$ cat src/rtl/cam_pkg.sv
// -----------------------------------------------------------------------------
// cam_pkg
// Shared types and constants for the DVP camera emulator.
//   cam_state_t  : frame FSM states, stepped one line period at a time
//   PAT_*        : pattern_sel encodings (3 is reserved and renders as bars)
//   BAR_RGB      : RGB565 colour-bar values, left to right
// -----------------------------------------------------------------------------
package cam_pkg;

  typedef enum logic [2:0] {
    ST_IDLE,
    ST_VSYNC,
    ST_VBP,
    ST_ACTIVE,
    ST_VFP
  } cam_state_t;

  localparam logic [1:0] PAT_BARS    = 2'd0;
  localparam logic [1:0] PAT_COUNTER = 2'd1;
  localparam logic [1:0] PAT_SOLID   = 2'd2;

  // White, yellow, cyan, green, magenta, red, blue, black
  localparam logic [15:0] BAR_RGB [8] = '{
    16'hFFFF, 16'hFFE0, 16'h07FF, 16'h07E0,
    16'hF81F, 16'hF800, 16'h001F, 16'h0000
  };

endpackage

$ cat src/rtl/cam_pattern_gen.sv
// -----------------------------------------------------------------------------
// cam_pattern_gen
// Combinational test-pattern byte generator; the top registers its output.
//   i_x     : pixel column within the active line
//   i_y     : active line index
//   i_bsel  : 0 = high byte of the RGB565 pixel, 1 = low byte
//   i_bar   : colour-bar index, maintained by the top as a sub-counter
//   i_mode  : latched pattern select
//   i_solid : latched RGB565 value for solid mode
//   o_byte  : byte to put on the DVP bus
// -----------------------------------------------------------------------------
module cam_pattern_gen
  import cam_pkg::*;
#(
  parameter int X_W = 10,
  parameter int Y_W = 10
) (
  input  logic [X_W-1:0] i_x,
  input  logic [Y_W-1:0] i_y,
  input  logic           i_bsel,
  input  logic [2:0]     i_bar,
  input  logic [1:0]     i_mode,
  input  logic [15:0]    i_solid,
  output logic [7:0]     o_byte
);

  logic [15:0] w_bar_pix;
  logic [7:0]  w_bar_byte;
  logic [7:0]  w_count;

  always_comb begin
    w_bar_pix  = BAR_RGB[i_bar];
    w_bar_byte = i_bsel ? w_bar_pix[7:0] : w_bar_pix[15:8];
    // {x, bsel} is the byte index within the line; the 8-bit sum wraps mod 256
    w_count    = 8'({i_x, i_bsel}) + 8'(i_y);
    case (i_mode)
      PAT_SOLID:   o_byte = i_bsel ? i_solid[7:0] : i_solid[15:8];
      PAT_COUNTER: o_byte = w_count;
      PAT_BARS:    o_byte = w_bar_byte;
      default:     o_byte = w_bar_byte;  // reserved encoding renders as bars
    endcase
  end

endmodule

$ cat src/rtl/cam_dvp_emu.sv
// -----------------------------------------------------------------------------
// cam_dvp_emu
// DVP image-sensor emulator: streams RGB565 test frames (high byte first)
// as pclk / vsync / href / 8-bit data, all derived from sys_clk_i.
//   sys_clk_i     : system clock (pclk_o = sys_clk_i / 2)
//   sys_rst_i     : asynchronous active-low reset
//   enable_i      : frames stream while high; sampled only at frame boundaries
//   pattern_sel_i : 0 bars, 1 counter, 2 solid, 3 bars; latched per frame
//   solid_rgb_i   : RGB565 value for solid mode; latched per frame
//   pclk_o        : pixel clock
//   vsync_o       : frame sync, high during the VSYNC lines
//   href_o        : line valid, high for 2*H_ACTIVE pclk of each active line
//   cam_data_o    : pixel byte, zero while href_o is low
//   frame_done_o  : one sys_clk pulse on the last pclk fall of each frame
//   frame_cnt_o   : completed-frame counter, wraps
// -----------------------------------------------------------------------------
module cam_dvp_emu
  import cam_pkg::*;
#(
  parameter int H_ACTIVE    = 640,
  parameter int V_ACTIVE    = 480,
  parameter int H_BLANK     = 144,
  parameter int VSYNC_LINES = 3,
  parameter int V_BP_LINES  = 17,
  parameter int V_FP_LINES  = 10
) (
  input  logic        sys_clk_i,
  input  logic        sys_rst_i,
  input  logic        enable_i,
  input  logic [1:0]  pattern_sel_i,
  input  logic [15:0] solid_rgb_i,
  output logic        pclk_o,
  output logic        vsync_o,
  output logic        href_o,
  output logic [7:0]  cam_data_o,
  output logic        frame_done_o,
  output logic [15:0] frame_cnt_o
);

  localparam int LINE_P = 2 * H_ACTIVE + H_BLANK;
  localparam int H_W    = $clog2(LINE_P);
  localparam int V_W    = $clog2(VSYNC_LINES + V_BP_LINES + V_ACTIVE + V_FP_LINES + 1);
  localparam int X_W    = $clog2(H_ACTIVE);
  localparam int BAR_P  = H_ACTIVE / 4;          // pclk periods per colour bar
  localparam int B_W    = $clog2(BAR_P + 1);

  localparam logic [H_W-1:0] H_LAST    = H_W'(LINE_P - 1);
  localparam logic [H_W-1:0] H_HREF    = H_W'(2 * H_ACTIVE);
  localparam logic [B_W-1:0] BAR_LAST  = B_W'(BAR_P - 1);
  localparam logic [V_W-1:0] VS_LAST   = V_W'(VSYNC_LINES - 1);
  localparam logic [V_W-1:0] VBP_LAST  = V_W'(V_BP_LINES - 1);
  localparam logic [V_W-1:0] ACT_LAST  = V_W'(V_ACTIVE - 1);
  localparam logic [V_W-1:0] VFP_LAST  = V_W'(V_FP_LINES - 1);

  // Position registers describe what the output registers currently show.
  logic             r_ph;
  cam_state_t       r_state;
  logic [H_W-1:0]   r_hcnt;
  logic [V_W-1:0]   r_vcnt;
  logic [2:0]       r_bar;
  logic [B_W-1:0]   r_bar_cnt;
  logic [1:0]       r_mode;
  logic [15:0]      r_solid;
  logic             r_vsync;
  logic             r_href;
  logic [7:0]       r_data;
  logic             r_done;
  logic [15:0]      r_fcnt;

  logic             w_fall;
  logic             w_line_end;
  logic             w_last_line;
  cam_state_t       w_state_n;
  logic [H_W-1:0]   w_hcnt_n;
  logic [V_W-1:0]   w_vcnt_n;
  logic [2:0]       w_bar_n;
  logic [B_W-1:0]   w_bar_cnt_n;
  logic             w_latch;
  logic             w_done;
  logic             w_href_n;
  logic [7:0]       w_pat_byte;

  // A fall tick is the edge on which ph goes 1 -> 0.
  assign w_fall     = r_ph;
  assign w_line_end = (r_hcnt == H_LAST);

  always_comb begin
    case (r_state)
      ST_VSYNC:  w_last_line = (r_vcnt == VS_LAST);
      ST_VBP:    w_last_line = (r_vcnt == VBP_LAST);
      ST_ACTIVE: w_last_line = (r_vcnt == ACT_LAST);
      ST_VFP:    w_last_line = (r_vcnt == VFP_LAST);
      default:   w_last_line = 1'b0;
    endcase
  end

  // Next position: one pclk period per fall tick, one state per group of lines.
  always_comb begin
    w_state_n = r_state;
    w_hcnt_n  = r_hcnt;
    w_vcnt_n  = r_vcnt;
    w_latch   = 1'b0;
    w_done    = 1'b0;
    if (w_fall) begin
      if (r_state == ST_IDLE) begin
        if (enable_i) begin
          w_state_n = ST_VSYNC;
          w_hcnt_n  = '0;
          w_vcnt_n  = '0;
          w_latch   = 1'b1;
        end
      end else if (w_line_end) begin
        w_hcnt_n = '0;
        if (w_last_line) begin
          w_vcnt_n = '0;
          case (r_state)
            ST_VSYNC:  w_state_n = ST_VBP;
            ST_VBP:    w_state_n = ST_ACTIVE;
            ST_ACTIVE: w_state_n = ST_VFP;
            ST_VFP: begin
              // Frame boundary: the only point enable_i matters mid-stream.
              w_done = 1'b1;
              if (enable_i) begin
                w_state_n = ST_VSYNC;
                w_latch   = 1'b1;
              end else begin
                w_state_n = ST_IDLE;
              end
            end
            default:   w_state_n = ST_IDLE;
          endcase
        end else begin
          w_vcnt_n = r_vcnt + V_W'(1);
        end
      end else begin
        w_hcnt_n = r_hcnt + H_W'(1);
      end
    end
  end

  // Colour-bar index tracked with a sub-counter instead of dividing x.
  always_comb begin
    w_bar_n     = r_bar;
    w_bar_cnt_n = r_bar_cnt;
    if (w_fall) begin
      if (w_hcnt_n == '0) begin
        w_bar_n     = '0;
        w_bar_cnt_n = '0;
      end else if (r_bar_cnt == BAR_LAST) begin
        w_bar_n     = r_bar + 3'd1;
        w_bar_cnt_n = '0;
      end else begin
        w_bar_cnt_n = r_bar_cnt + B_W'(1);
      end
    end
  end

  assign w_href_n = (w_state_n == ST_ACTIVE) && (w_hcnt_n < H_HREF);

  cam_pattern_gen #(
    .X_W (X_W),
    .Y_W (V_W)
  ) u_pattern (
    .i_x     (w_hcnt_n[X_W:1]),
    .i_y     (w_vcnt_n),
    .i_bsel  (w_hcnt_n[0]),
    .i_bar   (w_bar_n),
    .i_mode  (r_mode),
    .i_solid (r_solid),
    .o_byte  (w_pat_byte)
  );

  always_ff @(posedge sys_clk_i or negedge sys_rst_i) begin
    if (!sys_rst_i) begin
      r_ph      <= 1'b0;
      r_state   <= ST_IDLE;
      r_hcnt    <= '0;
      r_vcnt    <= '0;
      r_bar     <= '0;
      r_bar_cnt <= '0;
      r_mode    <= PAT_BARS;
      r_solid   <= '0;
      r_vsync   <= 1'b0;
      r_href    <= 1'b0;
      r_data    <= '0;
      r_done    <= 1'b0;
      r_fcnt    <= '0;
    end else begin
      r_ph      <= ~r_ph;
      r_state   <= w_state_n;
      r_hcnt    <= w_hcnt_n;
      r_vcnt    <= w_vcnt_n;
      r_bar     <= w_bar_n;
      r_bar_cnt <= w_bar_cnt_n;
      r_done    <= w_done;
      if (w_done) begin
        r_fcnt <= r_fcnt + 16'd1;
      end
      if (w_latch) begin
        r_mode  <= pattern_sel_i;
        r_solid <= solid_rgb_i;
      end
      // Bus outputs move only on fall ticks so they are stable at pclk rise.
      if (w_fall) begin
        r_vsync <= (w_state_n == ST_VSYNC);
        r_href  <= w_href_n;
        r_data  <= w_href_n ? w_pat_byte : 8'h00;
      end
    end
  end

  assign pclk_o       = r_ph;
  assign vsync_o      = r_vsync;
  assign href_o       = r_href;
  assign cam_data_o   = r_data;
  assign frame_done_o = r_done;
  assign frame_cnt_o  = r_fcnt;

endmodule

$ cat config.mk
export PLATFORM = ihp-sg13g2
export DESIGN_NAME = cam_dvp_emu
export DESIGN_NICKNAME = d
export VERILOG_FILES = /design/src/rtl/cam_pkg.sv /design/src/rtl/cam_pattern_gen.sv /design/src/rtl/cam_dvp_emu.sv
export SDC_FILE = /design/constraint.sdc
export NUM_CORES = 1
export LEC_CHECK = 0
export BUFFER_PORTS_ARGS = -buffer_cell sg13g2_buf_2
export CAP_MARGIN = 10
export CELL_PAD_IN_SITES_DETAIL_PLACEMENT = 1
export CELL_PAD_IN_SITES_GLOBAL_PLACEMENT = 2
export CORE_ASPECT_RATIO = 1.4
export CORE_MARGIN = 24
export CORE_UTILIZATION = 40
export DETAILED_ROUTE_END_ITERATION = 12
export GPL_ROUTABILITY_DRIVEN = 0
export PLACE_DENSITY = 0.91
export SYNTH_ARGS = -nofsm -noshare
export SYNTH_HDL_FRONTEND = slang
export SYNTH_HIERARCHICAL = 1
export SYNTH_SLANG_ARGS = --single-unit
$ cat constraint.sdc
create_clock -name sys_clk_i -period 3.3 [get_ports sys_clk_i]
set_input_delay 0.165 -clock sys_clk_i [delete_from_list [all_inputs] [get_ports sys_clk_i]]
set_output_delay 0.165 -clock sys_clk_i [all_outputs]
set_load 0.01 [all_outputs]
$ cat ihp-sg13g2_excerpts/config.mk
# Some lines of ihp-sg13g2/config.mk
# The design's config.mk overrides what is set with ?=.
export DONT_USE_CELLS += \
sg13g2_lgcp_1 \
sg13g2_sighold \
sg13g2_slgcp_1 \
sg13g2_dfrbp_2
export CORE_MARGIN ?= 17.5
export PLACE_DENSITY ?= 0.65
export MIN_ROUTING_LAYER    ?= Metal2
export MAX_ROUTING_LAYER    ?= Metal5
$ cat ihp-sg13g2_excerpts/tech.lef
# Some lines of ihp-sg13g2/lef/sg13g2_tech.lef
LAYER Metal2
  TYPE ROUTING ;
  DIRECTION VERTICAL ;
  PITCH 0.48 ;
  WIDTH 0.20 ;
END Metal2
LAYER Metal3
  TYPE ROUTING ;
  DIRECTION HORIZONTAL ;
  PITCH 0.42 ;
  WIDTH 0.20 ;
END Metal3
LAYER Metal4
  TYPE ROUTING ;
  DIRECTION VERTICAL ;
  PITCH 0.48 ;
  WIDTH 0.20 ;
END Metal4
LAYER Metal5
  TYPE ROUTING ;
  DIRECTION HORIZONTAL ;
  PITCH 0.42 ;
  WIDTH 0.20 ;
END Metal5
# Some lines of ihp-sg13g2/lef/sg13g2_stdcell.lef
SITE CoreSite
  CLASS CORE ;
  SIZE 0.48 BY 3.78 ;
END CoreSite
$ cat ihp-sg13g2_excerpts/setRC.tcl
# Some lines of ihp-sg13g2/setRC.tcl
# kohm/um and pF/um, for estimates until the routed wires are extracted.
set_layer_rc -layer Metal2 -resistance 2.53519E-03 -capacitance 1.69121E-04
set_layer_rc -layer Metal3 -resistance 1.54329E-03 -capacitance 1.82832E-04
set_layer_rc -layer Metal4 -resistance 6.31424E-04 -capacitance 1.66454E-04
set_layer_rc -layer Metal5 -resistance 6.84051E-04 -capacitance 8.57431E-05
set_wire_rc -signal -resistance 2.07259E-03 -capacitance 1.73072E-04
set_wire_rc -clock -resistance 2.48603E-03 -capacitance 1.44812E-04
$ cat ihp-sg13g2_excerpts/cells.lib
/* Parts of the Liberty data used for synthesis and timing (excerpt, values as in the source). It
   holds, for a selection of cell families, the type with the most instances after synthesis of the
   first run. It also covers part of the worst setup path after synthesis of the first run. Some of
   that path's arcs have their delay table, in full. Of an arc's conditions, only those that set its
   delay on the path are kept. The other tables are samples, cut to their first index points. Other
   cells, attributes and tables are omitted. */
/* ihp-sg13g2/lib/sg13g2_stdcell_typ_1p20V_25C.lib */
library (sg13g2_stdcell_typ_1p20V_25C) {
  delay_model : table_lookup;
  capacitive_load_unit (1,pf);
  leakage_power_unit : "1pW";
  time_unit : "1ns";
  voltage_unit : "1V";
  input_threshold_pct_fall : 50;
  input_threshold_pct_rise : 50;
  nom_temperature : 25;
  nom_voltage : 1.2;
  output_threshold_pct_fall : 50;
  output_threshold_pct_rise : 50;
  slew_lower_threshold_pct_fall : 20;
  slew_lower_threshold_pct_rise : 20;
  slew_upper_threshold_pct_fall : 80;
  slew_upper_threshold_pct_rise : 80;
  operating_conditions (sg13g2_stdcell_typ_1p20V_25C) {
    process : 1;
    temperature : 25;
    voltage : 1.2;
  }
  power_lut_template (POWER_7x7ds1) {
    variable_1 : input_transition_time;
    variable_2 : total_output_net_capacitance;
  }
  lu_table_template (TIMING_DELAY_7x7ds1) {
    variable_1 : input_net_transition;
    variable_2 : total_output_net_capacitance;
  }
  power_lut_template (passive_POWER_7x1ds1) {
    variable_1 : input_transition_time;
  }
  cell (sg13g2_a21oi_1) {
    area : 9.072;
    cell_leakage_power : 114.477;
    pin (Y) {
      direction : "output";
      function : "!((A1*A2)+B1)";
      max_capacitance : 0.3;
    }
    pin (A1) {
      direction : "input";
      capacitance : 0.00301392;
    }
    pin (A2) {
      direction : "input";
      capacitance : 0.00304949;
    }
    pin (B1) {
      direction : "input";
      capacitance : 0.00287829;
    }
  }
  cell (sg13g2_a221oi_1) {
    area : 14.5152;
    pin (Y) {
      direction : "output";
      function : "!((A1*A2)+(B1*B2)+C1)";
      max_capacitance : 0.3;
      timing () {
        related_pin : "B2";
        timing_sense : negative_unate;
        timing_type : combinational;
        when : "(A1 * !A2 * B1 * !C1)";
        cell_rise (TIMING_DELAY_7x7ds1) {
          index_1 ("0.0186, 0.0966, 0.174, 0.3294, 0.6408, 1.263, 2.5074");
          index_2 ("0.001, 0.0234, 0.039, 0.0648, 0.108, 0.18, 0.3");
          values ( \
            "0.107336, 0.3069, 0.444153, 0.670791, 1.05023, 1.68157, 2.73412", \
            "0.136267, 0.33759, 0.475176, 0.70241, 1.08132, 1.71433, 2.76564", \
            "0.157489, 0.364341, 0.502094, 0.729024, 1.10886, 1.74051, 2.79396", \
            "0.190059, 0.415989, 0.55627, 0.784059, 1.16386, 1.79589, 2.8489", \
            "0.23475, 0.5061, 0.657984, 0.894278, 1.27707, 1.90975, 2.9628", \
            "0.292029, 0.639331, 0.81966, 1.08393, 1.48967, 2.13348, 3.18669", \
            "0.375875, 0.83052, 1.06028, 1.38107, 1.84952, 2.54799, 3.6347" \
          );
        }
      }
    }
    pin (A1) {
      direction : "input";
      capacitance : 0.00296655;
    }
    pin (A2) {
      direction : "input";
      capacitance : 0.00300247;
    }
    pin (B1) {
      direction : "input";
      capacitance : 0.00292453;
    }
    pin (B2) {
      direction : "input";
      capacitance : 0.00302059;
    }
    pin (C1) {
      direction : "input";
      capacitance : 0.0028559;
    }
  }
  cell (sg13g2_buf_8) {
    area : 23.5872;
    pin (X) {
      direction : "output";
      function : "A";
      max_capacitance : 2.4;
      timing () {
        related_pin : "A";
        timing_sense : positive_unate;
        timing_type : combinational;
        cell_fall (TIMING_DELAY_7x7ds1) {
          index_1 ("0.0186, 0.0966, 0.174, 0.3294, 0.6408, 1.263, 2.5074");
          index_2 ("0.001, 0.1872, 0.312, 0.5184, 0.864, 1.44, 2.4");
          values ( \
            "0.0630408, 0.128584, 0.164302, 0.222447, 0.319423, 0.480942, 0.749679", \
            "0.100198, 0.166951, 0.202729, 0.260967, 0.357986, 0.519298, 0.787991", \
            "0.124937, 0.193854, 0.229647, 0.287936, 0.384826, 0.546217, 0.814808", \
            "0.160674, 0.234479, 0.270332, 0.328381, 0.425315, 0.58644, 0.855168", \
            "0.209615, 0.292884, 0.329405, 0.386781, 0.483137, 0.643491, 0.912004", \
            "0.270826, 0.368124, 0.405768, 0.465241, 0.5607, 0.720198, 0.98756", \
            "0.347584, 0.465706, 0.509064, 0.569767, 0.666411, 0.82741, 1.09411" \
          );
        }
      }
    }
    pin (A) {
      direction : "input";
      capacitance : 0.00856578;
    }
  }
  cell (sg13g2_dfrbpq_1) {
    area : 48.9888;
    cell_leakage_power : 510.516;
    pin (Q) {
      direction : "output";
      function : "IQ";
      max_capacitance : 0.3;
    }
    pin (CLK) {
      direction : "input";
      capacitance : 0.00276968;
      internal_power () {
        rise_power (passive_POWER_7x1ds1) {
          index_1 ("0.0186, 0.0966, 0.174");
          values ( \
            "0.0110468, 0.0106605, 0.0106869" \
          );
        }
      }
    }
    pin (D) {
      direction : "input";
      capacitance : 0.00141962;
    }
    pin (RESET_B) {
      direction : "input";
      capacitance : 0.00508666;
    }
    ff (IQ,IQN) {
      clear : "RESET_B'";
      clocked_on : "CLK";
      next_state : "D";
    }
  }
  cell (sg13g2_nand2_1) {
    area : 7.2576;
    cell_leakage_power : 81.2456;
    pin (Y) {
      direction : "output";
      function : "!(A*B)";
      max_capacitance : 0.3;
      internal_power () {
        related_pin : "B";
        rise_power (POWER_7x7ds1) {
          index_1 ("0.0186, 0.0966");
          index_2 ("0.001, 0.0234, 0.039");
          values ( \
            "0.00191815, 0.00206323, 0.00203896", \
            "0.00176814, 0.00192937, 0.00193448" \
          );
        }
      }
    }
    pin (A) {
      direction : "input";
      capacitance : 0.00288593;
    }
    pin (B) {
      direction : "input";
      capacitance : 0.00297812;
    }
  }
  cell (sg13g2_o21ai_1) {
    area : 9.072;
    cell_leakage_power : 126.64;
    pin (Y) {
      direction : "output";
      function : "!((A1+A2)*B1)";
      max_capacitance : 0.3;
      timing () {
        related_pin : "A2";
        timing_sense : negative_unate;
        timing_type : combinational;
        cell_rise (TIMING_DELAY_7x7ds1) {
          index_1 ("0.0186, 0.0966, 0.174, 0.3294, 0.6408, 1.263, 2.5074");
          index_2 ("0.001, 0.0234, 0.039, 0.0648, 0.108, 0.18, 0.3");
          values ( \
            "0.0584838, 0.216364, 0.323736, 0.501108, 0.797254, 1.29094, 2.11355", \
            "0.0878974, 0.251992, 0.359716, 0.537206, 0.834034, 1.32767, 2.1505", \
            "0.108542, 0.286795, 0.394957, 0.572486, 0.869307, 1.3633, 2.186", \
            "0.138326, 0.351492, 0.466028, 0.646014, 0.942668, 1.43697, 2.25916", \
            "0.182284, 0.454787, 0.590403, 0.787454, 1.09313, 1.58775, 2.4096", \
            "0.246029, 0.602823, 0.773941, 1.01491, 1.36082, 1.8818, 2.7062", \
            "0.341258, 0.812032, 1.03885, 1.34698, 1.78162, 2.39048, 3.28783" \
          );
        }
      }
    }
    pin (A1) {
      direction : "input";
      capacitance : 0.00337155;
    }
    pin (A2) {
      direction : "input";
      capacitance : 0.0033406;
    }
    pin (B1) {
      direction : "input";
      capacitance : 0.00320963;
    }
  }
}
# Yosys cells after proc, flatten, opt, wreduce, memory -nomap -nowiden
# Memories as Yosys holds them, arrays and structs flattened.
# Index checks and enable logic that the tools add are counted.
[word_totals] regBits=80 romBits=128 in_bits=21 out_inout_bits=28 memories=1
[classes] addsub=6 magnitude_cmp=2 eq_ne=15 muxes=39 bitwise=2 reduce_logical=5
[memory_table] memory="(name not given)" depth=8 word_bits=16 rd=1 rd_clocked_by_memory_dff=0 wr=0 line="cam_pattern_gen.sv:32" source="w_bar_pix = BAR_RGB[i_bar];"
[ops] op="$mux W8" count=6
[ops] op="$mux W11" count=4
[ops] op="$mux W9" count=4
[ops] op="$mux W16" count=2
[ops] op="$mux W3" count=8
[ops] op="$add A16 B1 Y16 const B" count=1
[ops] op="$pmux W8 S2" count=1
[ops] op="$mux W1" count=12
[ops] op="$pmux W3 S4" count=1
[ops] op="$add A11 B1 Y11 const B" count=1
[ops] op="$eq A11 B11 Y1 const B" count=1
[ops] op="$logic_not A11 Y1" count=1
[ops] op="$lt A11 B11 Y1 const B" count=1
[ops] op="$add A9 B1 Y9 const B" count=1
[ops] op="$eq A3 B2 Y1 const B" count=3
[ops] op="$eq A9 B2 Y1 const B" count=1
[ops] op="$eq A9 B4 Y1 const B" count=1
[ops] op="$eq A9 B5 Y1 const B" count=1
[ops] op="$eq A9 B9 Y1 const B" count=1
[ops] op="$add A8 B1 Y8 const B" count=1
[ops] op="$add A8 B8 Y8" count=1
[ops] op="$eq A8 B8 Y1 const B" count=1
[ops] op="$eq A3 B1 Y1 const B" count=2
[ops] op="$ge A4 B4 Y1 const B" count=1
[ops] op="12 further kinds" count=12

# Depth between registers and ports, before layout
# Gate-level depths: netlist of the first run.
[logic_depth] word_depth=14 mapped_depth=20 depth_no_buf=15

# Hierarchy
# Netlist of the first run, hierarchy kept.
[modules_own_cells] module="cam_dvp_emu" instances=1 cells_each=449 area_per_inst_um2=7943.3
[modules_own_cells] module="cam_pattern_gen" instances=1 cells_each=88 area_per_inst_um2=947.0

# Least setup slack after synthesis of the first run
# Ideal clock, no wire load.
[synth_path] path_type="reg2reg" from="reg r_hcnt[0]" to="reg r_data[7] (netlist: cam_data_o[7])" setup_time_ps=126 arrival_ps=2264 required_ps=3174 setup_slack_ps=910 path_stages_with_launch=21 synth_period_minus_slack_ps=2390 cell_sequence="dfrbpq_1 buf_8 and4_1 buf_2 and3_1 buf_8 nand4_1 or3_1 buf_4 buf_1 nand4_1 o21ai_1 nand3_1 a221oi_1 nand2_1 a221oi_1 nand4_1 nand3b_1 inv_1 a21o_1 o21ai_1"
[synth_via] elab_cells_between_ends=27 cone_classes="2 x add/sub; 1 x order compare; 2 x eq/ne; 18 x mux; 1 x bitwise; 2 x reduce/logical; 1 x memory"
[synth_rtl] item="start: declaration" line="cam_dvp_emu.sv:58" source="logic [H_W-1:0] r_hcnt;"
[synth_rtl] item="start signal: assignment" line="cam_dvp_emu.sv:191" source="r_hcnt <= w_hcnt_n;"
[synth_rtl] item="$eq A11 B11 Y1" line="cam_dvp_emu.sv:85" source="assign w_line_end = (r_hcnt == H_LAST);"
[synth_rtl] item="$mux W9" line="cam_dvp_emu.sv:112" source="end else if (w_line_end) begin"
[synth_rtl] item="$mux W9" line="cam_dvp_emu.sv:105" source="if (r_state == ST_IDLE) begin"
[synth_rtl] item="$mux W8" line="cam_dvp_emu.sv:104" source="if (w_fall) begin"
[synth_rtl] item="via w_vcnt_n[0]" line="cam_dvp_emu.sv:75" source="logic [V_W-1:0] w_vcnt_n;"
[synth_rtl] item="$add A8 B8 Y8" line="cam_pattern_gen.sv:35" source="w_count = 8'({i_x, i_bsel}) + 8'(i_y);"
[synth_rtl] item="$pmux W8 S2" line="cam_pattern_gen.sv:36" source="case (i_mode)"
[synth_rtl] item="via w_pat_byte[7]" line="cam_dvp_emu.sv:81" source="logic [7:0] w_pat_byte;"
[synth_rtl] item="$mux W8" line="cam_dvp_emu.sv:207" source="r_data <= w_href_n ? w_pat_byte : 8'h00;"
[synth_rtl] item="end signal: assignment" line="cam_dvp_emu.sv:207"
[synth_rtl] item="end: declaration" line="cam_dvp_emu.sv:66" source="logic [7:0] r_data;"
# The timed path passes the listed nets, and every way through them passes these cells. The select of a mux whose other input is x is not followed.
# A chain may end at the register's enable or synchronous reset.

# Worst setup path in the final report of the first run
[layout_path] from="reg r_state[2]" to="reg r_data[6] (netlist: cam_data_o[6])"
[layout_via] elab_cells_between_ends=33 cone_classes="1 x add/sub; 1 x order compare; 5 x eq/ne; 21 x mux; 1 x bitwise; 3 x reduce/logical; 1 x memory"
[layout_rtl] item="start: declaration" line="cam_dvp_emu.sv:57" source="cam_state_t r_state;"
[layout_rtl] item="start signal: assignment" line="cam_dvp_emu.sv:190" source="r_state <= w_state_n;"
[layout_rtl] item="$eq A3 B3 Y1 (tied with other cells)" line="cam_dvp_emu.sv:88" source="case (r_state)"
[layout_rtl] item="$pmux W1 S4" line="cam_dvp_emu.sv:88"
[layout_rtl] item="$mux W9" line="cam_dvp_emu.sv:114" source="if (w_last_line) begin"
[layout_rtl] item="$mux W9" line="cam_dvp_emu.sv:112"
[layout_rtl] item="$mux W9 *" line="cam_dvp_emu.sv:105"
[layout_rtl] item="$mux W8 *" line="cam_dvp_emu.sv:104"
[layout_rtl] item="via w_vcnt_n[2]" line="cam_dvp_emu.sv:75"
[layout_rtl] item="$add A8 B8 Y8 *" line="cam_pattern_gen.sv:35"
[layout_rtl] item="$pmux W8 S2 *" line="cam_pattern_gen.sv:36"
[layout_rtl] item="via w_pat_byte[6]" line="cam_dvp_emu.sv:81"
[layout_rtl] item="$mux W8 *" line="cam_dvp_emu.sv:207"
# The timed path passes the listed nets; every way through them passes the cells marked *. The select of a mux whose other input is x is not followed.

# Use of the excerpt's cells after synthesis of the first run
[synth_cell_usage] lib_cell="dfrbpq_1" count=80 area_um2=3919.1
[synth_cell_usage] lib_cell="nand2_1" count=47 area_um2=341.1
[synth_cell_usage] lib_cell="o21ai_1" count=36 area_um2=326.6
[synth_cell_usage] lib_cell="a21oi_1" count=31 area_um2=281.2
[synth_cell_usage] lib_cell="buf_8" count=9 area_um2=212.3
[synth_cell_usage] lib_cell="a221oi_1" count=9 area_um2=130.6
[synth_cell_usage] lib_cell="other types (28)" count=325 area_um2=3679.3
[synth_cell_usage] lib_cell="total" count=537 area_um2=8890.3

# Slew, load and delay along the worst setup path after synthesis of the first run
# Ideal clock, no wire load.
[synth_launch] path_type="reg2reg" launch_clk_at_ns=0.0000
[synth_path_arcs] lib_cell="dfrbpq_1" pins="CLK to Q" edges="rise to fall" in_slew_ns=0.0000 fanout=1 load_cap_pF=0.0084 arc_delay_ns=0.1635 out_arrival_ns=0.1635
[synth_path_arcs] lib_cell="buf_8" pins="A to X" edges="fall to fall" in_slew_ns=0.0358 fanout=10 load_cap_pF=0.0284 arc_delay_ns=0.0809 out_arrival_ns=0.2444
[synth_path_arcs] lib_cell="and4_1" pins="B to X" edges="fall to fall" in_slew_ns=0.0267 fanout=1 load_cap_pF=0.0026 arc_delay_ns=0.0770 out_arrival_ns=0.3214
[synth_path_arcs] lib_cell="buf_2" pins="A to X" edges="fall to fall" in_slew_ns=0.0238 fanout=5 load_cap_pF=0.0138 arc_delay_ns=0.0807 out_arrival_ns=0.4021
[synth_path_arcs] lib_cell="and3_1" pins="A to X" edges="fall to fall" in_slew_ns=0.0345 fanout=1 load_cap_pF=0.0084 arc_delay_ns=0.0864 out_arrival_ns=0.4885
[synth_path_arcs] lib_cell="buf_8" pins="A to X" edges="fall to fall" in_slew_ns=0.0386 fanout=6 load_cap_pF=0.0169 arc_delay_ns=0.0782 out_arrival_ns=0.5667
[synth_path_arcs] lib_cell="nand4_1" pins="A to Y" edges="fall to rise" in_slew_ns=0.0227 fanout=2 load_cap_pF=0.0050 arc_delay_ns=0.0400 out_arrival_ns=0.6067
[synth_path_arcs] lib_cell="or3_1" pins="C to X" edges="rise to rise" in_slew_ns=0.0470 fanout=1 load_cap_pF=0.0039 arc_delay_ns=0.0781 out_arrival_ns=0.6848
[synth_path_arcs] lib_cell="buf_4" pins="A to X" edges="rise to rise" in_slew_ns=0.0310 fanout=10 load_cap_pF=0.0352 arc_delay_ns=0.1055 out_arrival_ns=0.7902
[synth_path_arcs] lib_cell="buf_1" pins="A to X" edges="rise to rise" in_slew_ns=0.0520 fanout=10 load_cap_pF=0.0312 arc_delay_ns=0.1516 out_arrival_ns=0.9419
[synth_path_arcs] lib_cell="nand4_1" pins="D to Y" edges="rise to fall" in_slew_ns=0.1352 fanout=1 load_cap_pF=0.0031 arc_delay_ns=0.1350 out_arrival_ns=1.0769
[synth_path_arcs] lib_cell="o21ai_1" pins="B1 to Y" edges="fall to rise" in_slew_ns=0.0811 fanout=6 load_cap_pF=0.0163 arc_delay_ns=0.1090 out_arrival_ns=1.1859
[synth_path_arcs] lib_cell="nand3_1" pins="B to Y" edges="rise to fall" in_slew_ns=0.1972 fanout=2 load_cap_pF=0.0060 arc_delay_ns=0.1359 out_arrival_ns=1.3219
[synth_path_arcs] lib_cell="a221oi_1" pins="B2 to Y" edges="fall to rise" in_slew_ns=0.0942 fanout=3 load_cap_pF=0.0113 arc_delay_ns=0.2283 out_arrival_ns=1.5502
[synth_path_arcs] lib_cell="nand2_1" pins="B to Y" edges="rise to fall" in_slew_ns=0.2109 fanout=2 load_cap_pF=0.0061 arc_delay_ns=0.1078 out_arrival_ns=1.6580
[synth_path_arcs] lib_cell="a221oi_1" pins="B2 to Y" edges="fall to rise" in_slew_ns=0.0693 fanout=3 load_cap_pF=0.0108 arc_delay_ns=0.2135 out_arrival_ns=1.8714
[synth_path_arcs] lib_cell="nand4_1" pins="B to Y" edges="rise to fall" in_slew_ns=0.2030 fanout=1 load_cap_pF=0.0029 arc_delay_ns=0.1373 out_arrival_ns=2.0088
[synth_path_arcs] lib_cell="nand3b_1" pins="B to Y" edges="fall to rise" in_slew_ns=0.0926 fanout=1 load_cap_pF=0.0029 arc_delay_ns=0.0624 out_arrival_ns=2.0711
[synth_path_arcs] lib_cell="inv_1" pins="A to Y" edges="rise to fall" in_slew_ns=0.0450 fanout=1 load_cap_pF=0.0026 arc_delay_ns=0.0309 out_arrival_ns=2.1020
[synth_path_arcs] lib_cell="a21o_1" pins="B1 to X" edges="fall to fall" in_slew_ns=0.0199 fanout=1 load_cap_pF=0.0032 arc_delay_ns=0.0969 out_arrival_ns=2.1989
[synth_path_arcs] lib_cell="o21ai_1" pins="A2 to Y" edges="fall to rise" in_slew_ns=0.0281 fanout=1 load_cap_pF=0.0014 arc_delay_ns=0.0650 out_arrival_ns=2.2638
[synth_capture] arrival_ns=2.2638 required_ns=3.1736 setup_slack_ns=0.9098

==> out/results.ini, run 1 <==
[final_layout]
number_of_nets_at_the_end_of_the_flow=629
area.growth.synth_to_final_pct=10.3
num_antenna_cells=0
layoutNonFillerInstCount=606
layout-drive-gt1-share=0.122

[power]
power.static_leakage_nw=748
cellPowerDensity_nw_per_um2=351
worst_ir_drop_vdd_v=0.00549

[critical_path]
cp.required_ps=3460
worstPathCellList=buf_1 -> or4_1 -> nand2_2 -> buf_1 -> buf_1 -> a21o_1 -> a21oi_1 -> inv_1 -> nand2_1 -> a221oi_1 -> nand2_1 -> a221oi_1 -> xnor2_1 -> o21ai_1 -> inv_1 -> a21o_1 -> o21ai_1
crit_slowest_cell=sg13g2_or4_1
critical_path.startpoint_type=flop
timing_worst_setup_path_type=flop to flop
cp_max_fo=8
timing.critical_path.slowest_cell_delay_ps=310
timing.critical_path.to_type=flop
worst-endpoint-arrival_ps=3070
cpMostUsedCell=sg13g2_buf_1

[clocking]
cts_tree=done
cts.path.max_buffers=2
path_clk_slew_ps=30
htreeDepth=4
clk_latency_ps=300
holdBufCountCts=0
cts_setup_buffers=0
cts.repair.resized=0
cts_buffers=17
clock_sinks=80
buffer_type_at_the_clock_tree_root=sg13g2_buf_8

[timing]
timing_max_transition_violations_final=0
finalHoldViolCount=0
max-slew-margin-rel=0.831
rsz0062_at_grt=no
period_utilization=0.883
max_clock_freq_mhz=343
timing.clock.skew_ps=12.5
fin_tns_setup_ps=0
timing_worst_slew_pin_value_ps=423
fin_crit_ps=2910
number_of_max_fanout_violations_in_the_final_report=1
report.final.setup_viol=0

[routing]
routed-via-count=4256
number_of_vias_per_cell_after_detailed_routing=7.02
detailedRoute.firstPassIterationCount=6
routed_wire_length_per_instance_microns=31.3
metal2_length_mm=10.9
drc=0
dr.first_iter.drc_count=316
finalWirelength_mm=19.0
dr_wl_metal3_mm=7.11
ant_nets=0
metal4RoutedLength_microns=996

[floorplan]
die_w_microns=174
well_tap_count=0
pin_count=49
std_cell_rows=46
die_footprint_sq_um=39000
start_util=0.407
fp.coreArea_sq_um=21900
chipHeight_microns=224

[logic_synthesis]
synthesis_warning_total=4
synth_seq_cells=80
mappedNetlistNets=558
postSynthAreaPerCell_sq_um=16.6
synth_ff_type=sg13g2_dfrbpq_1
post_synth_instance_area_sq_um=8890
post_synth_main_area_contributors=sg13g2_dfrbpq_1 44%, sg13g2_mux2_1 5.5%, sg13g2_nand2_1 3.8%
yosysSeqAreaShare=0.441
yosys.area.top_type=sg13g2_dfrbpq_1
postSynthCellCount=537
netlist-cell-type-count=34
fraction_of_post_synthesis_cell_area_in_the_top_cell_type_by_area=0.441

[placement]
place.detailed.hpwl_mm=14.9
port-buffer-count=48
post-place-cells=589

[flow_run]
max_cap_viol_count=0

[outcome]
status=finished with violations
failed_checks=max-fanout violations

[global_route]
grt_pass1_wl_mm=29.8
first_global_vias=4244
grt_max_degree=17
grt_overflow_total=0
groute.usage.overall=0.0653
number_of_antenna_violations_at_the_first_check_in_global_routing=0

[hold_path]
hold_path.class=input pin to flop

[through the flow]
stage               hold slack (ps)  area [sq um]  worst slack (ps)  total power, mW   util
detailed placement              271          9060               444             2.41  0.414
global route                   20.0          9810               127             3.58  0.448
CTS                            37.0          9810               379             3.46  0.448
finish                         61.7          9810               388             3.44  0.448
global placement                265          9060               540             2.36  0.414
floorplan                       262          8890               910             2.25      -
[layer usage]
metal   track usage  vias to the layer above  share of wire
Metal1            -                     2102              -
Metal2        0.187                     2020           0.57
Metal3       0.0860                      134           0.37
Metal4     0.000113                        0          0.052
Metal5            0                        -              0
[cell usage after synthesis (8+ instances only)]
cell type / n
sg13g2_nor4_1: 13
sg13g2_buf_8: 9
sg13g2_nand3_1: 35
sg13g2_xor2_1: 20
sg13g2_o21ai_1: 36
sg13g2_buf_4: 9
sg13g2_mux2_1: 27
sg13g2_inv_1: 28
sg13g2_nand4_1: 24
sg13g2_nand2_1: 47
sg13g2_a21oi_1: 31
sg13g2_a221oi_1: 9
sg13g2_dfrbpq_1: 80
sg13g2_nor3_1: 10
sg13g2_and4_1: 9
sg13g2_xnor2_1: 16
sg13g2_and2_1: 14
sg13g2_nand2b_1: 14
sg13g2_nor2_1: 21
sg13g2_a21o_1: 14
sg13g2_nor2b_1: 8
sg13g2_buf_1: 17
[kinds of logic after synthesis]
logic type / count (synthesis) / synth area share
and+or+nand+nor: 226 / 0.247
DFF: 80 / 0.441
xor gates and xnor gates: 36 / 0.0588
buffers and inverters: 70 / 0.0849
AOI/OAI and AO/OA: 98 / 0.113
muxes: 27 / 0.0551
[final cells by class]
| type | instances | area [sq um] |
|---|---|---|
| Sequential cell | 80 | 3920 |
| Inverter | 28 | 152 |
| Fill cell | 1510 | 12100 |
| Multi-Input combinational cell | 387 | 4220 |
| Clock buffer | 17 | 749 |
| Timing Repair Buffer | 94 | 769 |
[flip-flops by register name, indices dropped and copies added, names as in the netlist, 2 cells and up]
| signal | flops |
|---|---|
| r_vcnt | 9 |
| r_bar_cnt | 8 |
| r_state | 3 |
| frame_cnt_o | 16 |
| r_bar | 3 |
| r_hcnt | 11 |
| cam_data_o | 8 |
| r_solid | 16 |
| r_mode | 2 |
[critical path, delay by kind of cell (launching register included)]
family / cells / cell delay [ps]
AOI/OAI and AO/OA: 7 / 1060
xor gates and xnor gates: 1 / 120
buffers and inverters: 5 / 750
DFF: 1 / 240
and+or+nand+nor: 4 / 620
[power breakdown]
part	switching (mW)	internal, mW	total (mW)
registers	0.114	1.56	1.67
clock network	0.307	0.724	1.03
logic	0.409	0.332	0.740
[worst paths after layout]
kind | slack, ps | to | from | cells after the start
min in group asynchronous | 100 | r_solid[4]$_DFFE_PN0P_ | sys_rst_i | 1
worst min register to register | 270 | frame_cnt_o[15]$_DFFE_PN0P_ | frame_cnt_o[15]$_DFFE_PN0P_ | 1
max in group asynchronous | 2330 | r_vcnt[2]$_DFF_PN0_ | sys_rst_i | 4
worst max register to register | 390 | cam_data_o[6]$_DFFE_PN0P_ | r_state[2]$_DFF_PN0_ | 17
worst min-delay path | 60 | r_mode[1]$_DFFE_PN0P_ | pattern_sel_i[1] | 2
worst max-delay path | 390 | cam_data_o[6]$_DFFE_PN0P_ | r_state[2]$_DFF_PN0_ | 17
[placed cells by master (no fill, tap or decap), types with 21 or more instances in the layout]
cell and instances:
sg13g2_nor2_1 21, sg13g2_dfrbpq_1 80, sg13g2_a21oi_1 31, sg13g2_nand3_1 35, sg13g2_buf_2 48, sg13g2_o21ai_1 36, sg13g2_mux2_1 27, sg13g2_nand4_1 24
sg13g2_buf_1 46, sg13g2_inv_1 28, sg13g2_nand2_1 47
No activity file was read; power rests on OpenSTA's default activity.
==> run 2: changes to the inputs <==
PLACE_DENSITY = 0.92   (was 0.91)
SYNTH_HIERARCHICAL = not set   (was 1)
==> run 2 against run 1 <==
The flow still finishes with violations (max-fanout violations); first-iteration DRC count shrank 29%; area after synthesis decreased by 4.0%; maximum frequency grew 9.7%; power down 32%; clock power is essentially flat; critical endpoint is now cam_data_o[1]$_DFFE_PN0P_; largest power group unchanged.
==> out/results.ini, run 2 <==
[logic_synthesis]
synth_seq_cells=80
postSynthCellCount=534
yosysSeqAreaShare=0.459
yosys.area.top_type=sg13g2_dfrbpq_1
mappedNetlistNets=555
yosys.cell_count.top_type=sg13g2_dfrbpq_1
netlist-cell-type-count=33
synth_ff_type=sg13g2_dfrbpq_1
post_synth_instance_area_sq_um=8530
synthesis_warning_total=1
post_synth_main_area_contributors=sg13g2_dfrbpq_1 46%, sg13g2_mux2_1 6.4%, sg13g2_o21ai_1 5.8%
postSynthAreaPerCell_sq_um=16.0
ys_top_cells_by_count=80 x sg13g2_dfrbpq_1, 55 x sg13g2_o21ai_1, 49 x sg13g2_nand2_1
fraction_of_post_synthesis_cell_area_in_the_top_cell_type_by_area=0.459

[timing]
rsz0062_at_grt=no
timing_worst_slew_pin_value_ps=699
timing_max_transition_violations_final=0
layout_setup_ws_ps=645
report.final.setup_viol=0
timing.clock.skew_ps=5.16
max_clock_freq_mhz=377
number_of_max_fanout_violations_in_the_final_report=1
max-slew-margin-rel=0.721
period_utilization=0.804
fin_tns_setup_ps=0
finalHoldViolCount=0
fin_crit_ps=2650

[critical_path]
cp_num_buf_inv=2
critical_path.startpoint_type=flop
timing.critical_path.slowest_cell_delay_ps=420
worstPathCellList=buf_1 -> nor3_1 -> nor2_2 -> buf_1 -> a22oi_1 -> nand4_1 -> nor4_1 -> and2_1 -> nor4_1 -> nor3_1 -> a221oi_1 -> o21ai_1
crit_slowest_cell=sg13g2_nor4_1
cp.required_ps=3460
timing_worst_setup_path_type=flop to flop
worst-endpoint-arrival_ps=2810
timing.critical_path.to_type=flop
critical-path-top-delay-family=simple AND/OR/NAND/NOR gates
cp_max_fo=7

[routing]
ant_nets=0
routed-via-count=3901
detailedRoute.firstPassIterationCount=5
finalWirelength_mm=17.2
drc=0
number_of_vias_per_cell_after_detailed_routing=6.60
routed_wire_length_per_instance_microns=29.2
dr.first_iter.drc_count=225

[clocking]
cts.path.max_buffers=2
buffer_type_at_the_clock_tree_root=sg13g2_buf_8
holdBufCountCts=0
clock_sinks=80
cts_setup_buffers=0
cts_tree=done
clk_latency_ps=300
htreeDepth=4
cts_buffers=17
cts.repair.resized=0
path_clk_slew_ps=30

[floorplan]
std_cell_rows=45
die_w_microns=171
pin_count=49
die_footprint_sq_um=37900
fp.coreArea_sq_um=21000
well_tap_count=0
chipHeight_microns=221
start_util=0.407

[final_layout]
fillCellCount=1437
number_of_nets_at_the_end_of_the_flow=614
num_antenna_cells=0
mostFrequentLayoutCells=80 x sg13g2_dfrbpq_1, 55 x sg13g2_o21ai_1, 50 x sg13g2_buf_2
area.growth.synth_to_final_pct=12.1
layout-drive-gt1-share=0.127
final_common_cell=sg13g2_dfrbpq_1

[outcome]
status=finished with violations
failed_checks=max-fanout violations

[global_route]
first_global_vias=4084
grt_max_degree=17
groute.usage.overall=0.0634
grt_overflow_total=0
grt_pass1_wl_mm=27.3
number_of_antenna_violations_at_the_first_check_in_global_routing=0

[power]
power.static_leakage_nw=716
worst_ir_drop_vdd_v=0.00318
cellPowerDensity_nw_per_um2=244

[placement]
port-buffer-count=48
place.detailed.hpwl_mm=13.3
worst_slack_at_placement_ps=724

[hold_path]
hold_path.class=input pin to flop

[flow_run]
max_cap_viol_count=0

==> run 2: final cells by class <==
cell class,instances,area (sq um),share of cell area
Multi-Input combinational cell,380,4040,0.422
Sequential cell,80,3920,0.410
Clock buffer,17,749,0.0784
Timing Repair Buffer,80,671,0.0702
Inverter,34,185,0.0194
==> run 2: where the power goes <==
group          total, mW  switching [mW]  internal (mW)
combinational     0.0235          0.0153        0.00816
clock               1.03           0.307          0.724
sequential          1.28               0           1.28
total               2.33           0.322           2.01
==> run 2: logic make-up after synthesis <==
family,synth area share
compound gates,0.130
simple gates,0.220
flops,0.459
mux,0.0638
buf+inv,0.0672
xor+xnor,0.0596
==> run 2: final timing paths <==
path                                                  start                           to  slack, ps  cells past startpoint
min in group asynchronous                         sys_rst_i     r_bar_cnt[7]$_DFFE_PN0P_         80                      1
worst min-delay path                       pattern_sel_i[0]        r_mode[0]$_DFFE_PN0P_         60                      2
worst max-delay path                   r_state[1]$_DFF_PN0_    cam_data_o[1]$_DFFE_PN0P_        650                     12
max in group asynchronous                         sys_rst_i      r_solid[14]$_DFFE_PN0P_       2240                      5
worst min register to register  frame_cnt_o[15]$_DFFE_PN0P_  frame_cnt_o[15]$_DFFE_PN0P_        280                      1
worst max register to register         r_state[1]$_DFF_PN0_    cam_data_o[1]$_DFFE_PN0P_        650                     12
==> run 2: metal layers <==
| metal | up-vias | track usage | wire length [microns] | part of all wire |
|---|---|---|---|---|
| Metal5 | - | 0 | 0 | 0 |
| Metal2 | 1804 | 0.172 | 9870 | 0.57 |
| Metal3 | 75 | 0.0899 | 6870 | 0.40 |
| Metal4 | 0 | 0.000591 | 491 | 0.028 |
| Metal1 | 2022 | - | - | - |
==> run 2: metrics by stage <==
stage	hold WS [ps]	utilization	std cells	instance area [sq um]	total power, mW
floorplan	262	-	534	8530	1.29
global placement	267	0.420	574	8810	1.31
detailed placement	268	0.420	574	8810	1.31
CTS	45.7	0.456	591	9560	2.35
global route	37.7	0.456	591	9560	2.39
finish	60.6	0.456	591	9560	2.33
